--- src/rtl/dmem_pkg.sv ---
// Shared op encodings, FSM state type and op normalisation helper for the
// data-memory arbiter.
package dmem_pkg;

  localparam logic [2:0] OP_NONE = 3'b000;

  localparam logic [2:0] OP_LB  = 3'b001;
  localparam logic [2:0] OP_LH  = 3'b010;
  localparam logic [2:0] OP_LW  = 3'b011;
  localparam logic [2:0] OP_LD  = 3'b100;
  localparam logic [2:0] OP_LBU = 3'b101;
  localparam logic [2:0] OP_LHU = 3'b110;
  localparam logic [2:0] OP_LWU = 3'b111;

  localparam logic [2:0] OP_SB = 3'b001;
  localparam logic [2:0] OP_SH = 3'b010;
  localparam logic [2:0] OP_SW = 3'b011;
  localparam logic [2:0] OP_SD = 3'b100;

  typedef enum logic [1:0] {
    IDLE,
    ACCESS,
    DONE
  } state_e;

  // Store codes 101-111 are not stores; fold them to OP_NONE.
  function automatic logic [2:0] wr_norm(input logic [2:0] wr_op);
    return (wr_op inside {OP_SB, OP_SH, OP_SW, OP_SD}) ? wr_op : OP_NONE;
  endfunction

endpackage

--- src/rtl/dmem_arbiter_if.sv ---
// Requester and memory-side signal bundle of the data-memory arbiter; the
// slave modport is the arbiter's view, master is the requesters plus memory.
interface dmem_arbiter_if #(
  parameter int ADDR_W = 64,
  parameter int DATA_W = 64
);
  logic [1:0]        req;
  logic [2:0]        rd_op0;
  logic [2:0]        rd_op1;
  logic [2:0]        wr_op0;
  logic [2:0]        wr_op1;
  logic [ADDR_W-1:0] addr0;
  logic [ADDR_W-1:0] addr1;
  logic [DATA_W-1:0] wdata0;
  logic [DATA_W-1:0] wdata1;
  logic [1:0]        done;
  logic [DATA_W-1:0] rdata;
  logic              busy;
  logic [2:0]        mem_read;
  logic [2:0]        mem_write;
  logic [ADDR_W-1:0] mem_addr;
  logic [DATA_W-1:0] mem_wdata;
  logic [DATA_W-1:0] mem_rdata;

  modport slave (
    input  req, rd_op0, rd_op1, wr_op0, wr_op1, addr0, addr1, wdata0, wdata1,
    input  mem_rdata,
    output done, rdata, busy, mem_read, mem_write, mem_addr, mem_wdata
  );

  modport master (
    output req, rd_op0, rd_op1, wr_op0, wr_op1, addr0, addr1, wdata0, wdata1,
    output mem_rdata,
    input  done, rdata, busy, mem_read, mem_write, mem_addr, mem_wdata
  );

endinterface

--- src/rtl/dmem_rr_pick.sv ---
// Combinational two-way round-robin select: a lone request wins outright,
// a tie goes to the port named by the pointer.
module dmem_rr_pick (
  input  logic [1:0] req_i,
  input  logic       ptr_i,
  output logic       grant_valid_o,
  output logic       grant_idx_o
);

  assign grant_valid_o = |req_i;
  assign grant_idx_o   = (&req_i) ? ptr_i : req_i[1];

endmodule

--- src/rtl/dmem_arbiter.sv ---
// Shares one data-memory command port between two requesters; each
// transaction runs IDLE -> ACCESS -> DONE with round-robin fairness.
module dmem_arbiter
  import dmem_pkg::*;
#(
  parameter int ADDR_W = 64,
  parameter int DATA_W = 64
) (
  input  logic           clk,
  input  logic           rst_n,
  dmem_arbiter_if.slave  bus
);

  state_e            state_q, state_d;
  logic              ptr_q, ptr_d;
  logic              owner_q, owner_d;
  logic [2:0]        cmd_rd_q, cmd_rd_d;
  logic [2:0]        cmd_wr_q, cmd_wr_d;
  logic [ADDR_W-1:0] cmd_addr_q, cmd_addr_d;
  logic [DATA_W-1:0] cmd_wdata_q, cmd_wdata_d;
  logic [DATA_W-1:0] rdata_q, rdata_d;

  logic              grant_valid;
  logic              grant_idx;
  logic [2:0]        sel_rd;
  logic [2:0]        sel_wr;
  logic [ADDR_W-1:0] sel_addr;
  logic [DATA_W-1:0] sel_wdata;

  dmem_rr_pick u_pick (
    .req_i         (bus.req),
    .ptr_i         (ptr_q),
    .grant_valid_o (grant_valid),
    .grant_idx_o   (grant_idx)
  );

  assign sel_rd    = grant_idx ? bus.rd_op1 : bus.rd_op0;
  assign sel_wr    = wr_norm(grant_idx ? bus.wr_op1 : bus.wr_op0);
  assign sel_addr  = grant_idx ? bus.addr1  : bus.addr0;
  assign sel_wdata = grant_idx ? bus.wdata1 : bus.wdata0;

  always_comb begin
    state_d     = state_q;
    ptr_d       = ptr_q;
    owner_d     = owner_q;
    cmd_rd_d    = cmd_rd_q;
    cmd_wr_d    = cmd_wr_q;
    cmd_addr_d  = cmd_addr_q;
    cmd_wdata_d = cmd_wdata_q;
    rdata_d     = rdata_q;

    case (state_q)
      IDLE: begin
        if (grant_valid) begin
          owner_d     = grant_idx;
          cmd_wr_d    = sel_wr;
          // A real store suppresses the load so the response reads as zero.
          cmd_rd_d    = (sel_wr != OP_NONE) ? OP_NONE : sel_rd;
          cmd_addr_d  = sel_addr;
          cmd_wdata_d = sel_wdata;
          state_d     = ACCESS;
        end
      end
      ACCESS: begin
        rdata_d = (cmd_rd_q == OP_NONE) ? '0 : bus.mem_rdata;
        state_d = DONE;
      end
      DONE: begin
        ptr_d   = ~owner_q;
        state_d = IDLE;
      end
      default: state_d = IDLE;
    endcase
  end

  always_ff @(posedge clk) begin
    if (!rst_n) begin
      state_q     <= IDLE;
      ptr_q       <= 1'b0;
      owner_q     <= 1'b0;
      cmd_rd_q    <= OP_NONE;
      cmd_wr_q    <= OP_NONE;
      cmd_addr_q  <= '0;
      cmd_wdata_q <= '0;
      rdata_q     <= '0;
    end else begin
      state_q     <= state_d;
      ptr_q       <= ptr_d;
      owner_q     <= owner_d;
      cmd_rd_q    <= cmd_rd_d;
      cmd_wr_q    <= cmd_wr_d;
      cmd_addr_q  <= cmd_addr_d;
      cmd_wdata_q <= cmd_wdata_d;
      rdata_q     <= rdata_d;
    end
  end

  // Gating with rst_n keeps a store or done pulse from escaping on the
  // same edge that drops an in-flight transaction.
  assign bus.mem_read  = (state_q == ACCESS && rst_n) ? cmd_rd_q : OP_NONE;
  assign bus.mem_write = (state_q == ACCESS && rst_n) ? cmd_wr_q : OP_NONE;
  assign bus.mem_addr  = cmd_addr_q;
  assign bus.mem_wdata = cmd_wdata_q;
  assign bus.done      = (state_q == DONE && rst_n) ? (owner_q ? 2'b10 : 2'b01) : 2'b00;
  assign bus.rdata     = rdata_q;
  assign bus.busy      = (state_q != IDLE);

endmodule

--- src/flat_wrapper.sv ---
// flat-port wrapper written by rule: the top's interface ports become plain ports
module dmem_arbiter_flat import dmem_pkg::*;
#(
  parameter int ADDR_W = 64,
  parameter int DATA_W = 64
)
  (clk, rst_n, bus_req, bus_rd_op0, bus_rd_op1, bus_wr_op0, bus_wr_op1, bus_addr0, bus_addr1, bus_wdata0, bus_wdata1, bus_mem_rdata, bus_done, bus_rdata, bus_busy, bus_mem_read, bus_mem_write, bus_mem_addr, bus_mem_wdata);
  dmem_arbiter_if #(.ADDR_W(ADDR_W), .DATA_W(DATA_W)) bus_i ();
  input  logic clk;
  input  logic rst_n;
  input wire logic [$bits(bus_i.req)-1:0] bus_req;
  input wire logic [$bits(bus_i.rd_op0)-1:0] bus_rd_op0;
  input wire logic [$bits(bus_i.rd_op1)-1:0] bus_rd_op1;
  input wire logic [$bits(bus_i.wr_op0)-1:0] bus_wr_op0;
  input wire logic [$bits(bus_i.wr_op1)-1:0] bus_wr_op1;
  input wire logic [$bits(bus_i.addr0)-1:0] bus_addr0;
  input wire logic [$bits(bus_i.addr1)-1:0] bus_addr1;
  input wire logic [$bits(bus_i.wdata0)-1:0] bus_wdata0;
  input wire logic [$bits(bus_i.wdata1)-1:0] bus_wdata1;
  input wire logic [$bits(bus_i.mem_rdata)-1:0] bus_mem_rdata;
  output wire logic [$bits(bus_i.done)-1:0] bus_done;
  output wire logic [$bits(bus_i.rdata)-1:0] bus_rdata;
  output wire logic [$bits(bus_i.busy)-1:0] bus_busy;
  output wire logic [$bits(bus_i.mem_read)-1:0] bus_mem_read;
  output wire logic [$bits(bus_i.mem_write)-1:0] bus_mem_write;
  output wire logic [$bits(bus_i.mem_addr)-1:0] bus_mem_addr;
  output wire logic [$bits(bus_i.mem_wdata)-1:0] bus_mem_wdata;
  assign bus_i.req = bus_req;
  assign bus_i.rd_op0 = bus_rd_op0;
  assign bus_i.rd_op1 = bus_rd_op1;
  assign bus_i.wr_op0 = bus_wr_op0;
  assign bus_i.wr_op1 = bus_wr_op1;
  assign bus_i.addr0 = bus_addr0;
  assign bus_i.addr1 = bus_addr1;
  assign bus_i.wdata0 = bus_wdata0;
  assign bus_i.wdata1 = bus_wdata1;
  assign bus_i.mem_rdata = bus_mem_rdata;
  assign bus_done = bus_i.done;
  assign bus_rdata = bus_i.rdata;
  assign bus_busy = bus_i.busy;
  assign bus_mem_read = bus_i.mem_read;
  assign bus_mem_write = bus_i.mem_write;
  assign bus_mem_addr = bus_i.mem_addr;
  assign bus_mem_wdata = bus_i.mem_wdata;
  dmem_arbiter #(.ADDR_W(ADDR_W), .DATA_W(DATA_W)) u_core (.clk(clk), .rst_n(rst_n), .bus(bus_i));
endmodule
--- config.mk ---
export PLATFORM = ihp-sg13g2
export DESIGN_NAME = dmem_arbiter_flat
export DESIGN_NICKNAME = d
export VERILOG_FILES = /design/src/rtl/dmem_pkg.sv /design/src/rtl/dmem_arbiter_if.sv /design/src/rtl/dmem_rr_pick.sv /design/src/rtl/dmem_arbiter.sv /design/src/flat_wrapper.sv
export SDC_FILE = /design/constraint.sdc
export NUM_CORES = 1
export LEC_CHECK = 0
export ABC_AREA = 1
export BUFFER_PORTS_ARGS = -buffer_cell sg13g2_buf_2
export CORE_MARGIN = 22
export CORE_UTILIZATION = 48
export CTS_CLUSTER_DIAMETER = 50
export DETAILED_ROUTE_END_ITERATION = 8
export PLACE_DENSITY = 0.91
export SLEW_MARGIN = 20
export SYNTH_ARGS = -nofsm -noshare
export SYNTH_HDL_FRONTEND = slang
export SYNTH_SLANG_ARGS = --single-unit
--- constraint.sdc ---
create_clock -name clk -period 1.1 [get_ports clk]
set_input_delay 0.11 -clock clk [delete_from_list [all_inputs] [get_ports clk]]
set_output_delay 0.11 -clock clk [all_outputs]
set_load 0.05 [all_outputs]
==> summary.txt <==
Outcome
  • Status: complete, but fails checks
  • Violated checks: setup timing

Synth
  • Netlist cell types: 21
  • Mapped cell area: 0.0177 sq mm
  • Post-Syn Area per Cell: 16.3 sq um
  • Leading area contributor after synthesis: dfrbpq_1
  • Top cells by area, synth: dfrbpq_1 (56%), a21oi_1 (17%), o21ai_1 (10%), nand2_1 (8.3%), buf_2 (3.0%)
  • Yosys reg bits: 202
  • Sequential area share after synthesis: 0.559
  • Ys Warns: 1
  • Post-synth top area share: 0.559
  • Post-synthesis cell count: 1084

Final layout
  • Post-Layout Cell Count: 2133
  • Share of cells above drive strength 1: 0.420
  • Area grow syn2layout: 78.8%
  • Inserted Diodes: 0
  • Final #Nets: 2454
  • Finished Core Util: 0.874

Timing
  • Fin crit share: 1.18
  • Final count of negative-setup-slack endpoints: 118
  • Worst Slack Setup Final: -0.196 ns
  • Setup TNS: -4.02 ns
  • Fmax: 0.772 GHz
  • Final max-slew violation count: 0
  • Max-fanout violation count: 0
  • Clock skew: 0.0188 ns
  • Max_slew headroom: 0.887
  • Worst slew pin tran: 0.284 ns
  • RSZ-0062 raised after global routing: yes
  • Tmin final: 1.30 ns
  • Final hold violation count: 0

CTS
  • H-Tree Depth: 3
  • Num CTS Buffers: 40
  • Clk Latency, worst-skew pair: 0.31 ns
  • CTS Buffer Depth: 3
  • CTS sink count: 202
  • Clock root buffer: buf_8
  • CTS tree: done
  • CTS clk-pin slew, worst paths: 0.03 ns

Critical path
  • Crit-path max FO: 8
  • Cells on worst reg2reg path: 8
  • Worst EP required: 1.26 ns
  • Critical path class: reg -> reg
  • CP Cell Sequence: inv_4 > a21oi_2 > buf_8 > nand2b_1 > nand2_2 > nand3_1 > nand3_1 > a21oi_1
  • Worst setup EP type: register
  • Crit Reg-Reg Startpoint: u_core.ptr_q
  • Reg2reg end: u_core.cmd_rd_q[0]
  • R2R setup slack: -0.20 ns
  • CP max stage delay: 0.23 ns
  • Startpoint types: register
  • Slowest-stage cell, CP: nand3_1
  • Worst EP arrival: 1.45 ns
  • Most used cell, CP: nand3_1

Route
  • Routed vias: 15.1k
  • WL per Instance: 44.7 um
  • Antenna viol nets, final: 0
  • Number of remaining DRC errors: 0
  • First drt pass iteration count: 5
  • Drt first-iter violations: 2170
  • Final wirelength: 95.4 mm
  • Routed vias/inst: 7.07

Global route
  • Overflow left after global routing: 0
  • Largest net degree at the start of global routing: 9
  • GR Util Metal3: 0.232
  • GRT Max-Usage Layer: Metal2
  • Metal4 Usage GRT: 0.0600
  • Metal2 Use GR: 0.483
  • First-pass GRT wire length: 112 mm
  • Total GRT Usage: 0.185
  • Initial antenna violation count: 0
  • Vias in the first global route: 12.9k

Power
  • Total Power: 25.3 mW
  • Cell Pwr Density: 798 mW/mm^2
  • Lkg Pwr: 706 nW
  • Maximum VDD drop: 23.0 mV

Placed design
  • IO Port Bufs: 536
  • Dpl cells: 1909
  • Placer Congestion: 0.636
  • DP HPWL: 50.3 mm

Min path
  • Worst Hold Class: in -> reg
  • Hold Path End: u_core.bus.rdata[31]
  • Worst Hold Launch: bus_mem_rdata[31]
  • Hold-critical path depth: 3

Floorplanning
  • Die H: 236 um
  • Die W: 236 um
  • Die area: 0.0557 sq mm
  • Core footprint: 0.0362 sq mm
  • Num ports: 537
  • Tapcell Cnt: 0
  • Row cnt: 50
  • Initial Util: 0.489

Run
  • Number of max-cap violations: 0
-- final cells by class --
type	instances	area, sq um
tie	202	1470
clock inverter	12	90.7
clock buffer	45	1760
inverter	14	114
sequential	202	9900
timing repair buffer	894	10900
multi-input combinational	764	7360
fill	872	4560
-- worst max-delay path: cells and delay by family, from the launching register on --
family,cells,cell delay (ns)
AOI/OAI and AO/OA,2,0.24
DFF,1,0.20
buffers and inverters,2,0.16
and+or+nand+nor,4,0.56
-- worst max-delay path by stage --
stage / from / end / slack [ns] / cells past startpoint
6_report: u_core.ptr_q / u_core.cmd_rd_q[0] / -0.20 / 8
2_1_floorplan: u_core.state_q[0] / bus_mem_write[0] / 0.13 / 5
3_5_place_dp: bus_req[0] / u_core.bus.mem_addr[37] / -0.07 / 7
4_1_cts: u_core.state_q[1] / bus_mem_read[1] / -0.06 / 7
3_3_place_gp: bus_req[0] / u_core.bus.mem_addr[29] / -0.02 / 7
5_1_grt: u_core.ptr_q / u_core.cmd_rd_q[0] / -0.22 / 8
-- layout by cell type, fill, tap and decap left out --
cell type / n
nand2_2: 9
a22oi_1: 2
inv_16: 1
nor2_2: 7
nand2b_1: 2
nand2b_2: 1
buf_16: 69
buf_2: 582
inv_2: 7
nand2_1: 202
a21oi_2: 139
nor2_1: 3
nor2b_1: 1
dfrbpq_2: 3
a21oi_1: 190
buf_8: 54
nand3_1: 9
nor2b_2: 3
inv_4: 4
dlygate4sd3_1: 133
buf_1: 85
inv_1: 14
o21ai_1: 196
tiehi: 202
dfrbpq_1: 199
buf_4: 16
-- repair_timing --
| item | 4_1_cts | 5_1_grt |
|---|---|---|
| resized for setup | 70 | 255 |
| endpoints found under the hold margin | 129 | 4 |
| setup endpoints to repair | 64 | 190 |
| setup buffers | 6 | 29 |
| pin swaps | 6 | 77 |
| hold buffers | 129 | 4 |
-- stage by stage --
step,hold slack [ns],setup WS [ns],instance area [sq um]
2_1_floorplan,0.215,0.135,19200
3_5_place_dp,0.284,-0.0674,24900
3_3_place_gp,0.279,-0.0222,24900
6_report,0.0162,-0.196,31600
5_1_grt,-0.00643,-0.222,31600
4_1_cts,0.0000159,-0.0625,29300
-- kinds of logic (layout without fill, tap and decap cells) --
logic type | Yosys count | count (layout) | synth area share
AOI/OAI and AO/OA | 527 | 527 | 0.271
buffers and inverters | 117 | 965 | 0.0683
DFF | 202 | 202 | 0.559
other | 1 | 202 | 0.000410
and+or+nand+nor | 237 | 237 | 0.101
-- routing by layer --
layer   part of all wire  wire length (um)
Metal2              0.43             40900
Metal3              0.35             33600
Metal4              0.22             20500
Metal5            0.0034               329
-- power breakdown --
group	switching [mW]	internal [mW]	total, mW
logic	3.67	2.34	6.01
clock network	2.82	5.15	7.97
registers	0.394	10.9	11.3
-- synth_stat cells --
master    count
a21oi_1     328
a21oi_2       1
a22oi_1       2
buf_1        25
buf_2        59
buf_4         5
buf_8        14
dfrbpq_1    202
inv_1        11
inv_2         1
inv_4         2
nand2_1     203
nand2_2       8
nand2b_1      2
nand2b_2      1
nand3_1       9
nor2_1        8
nor2_2        2
nor2b_1       4
o21ai_1     196
tiehi         1
-- sequential cells by signal (all words and copies together) (netlist names) --
name                  cells
u_core.bus.mem_addr      64
u_core.bus.mem_wdata     64
u_core.bus.rdata         64
u_core.cmd_rd_q           3
u_core.cmd_wr_q           3
u_core.owner_q            1
u_core.ptr_q              1
u_core.state_q            2
Power figures use the tool's default switching activity.
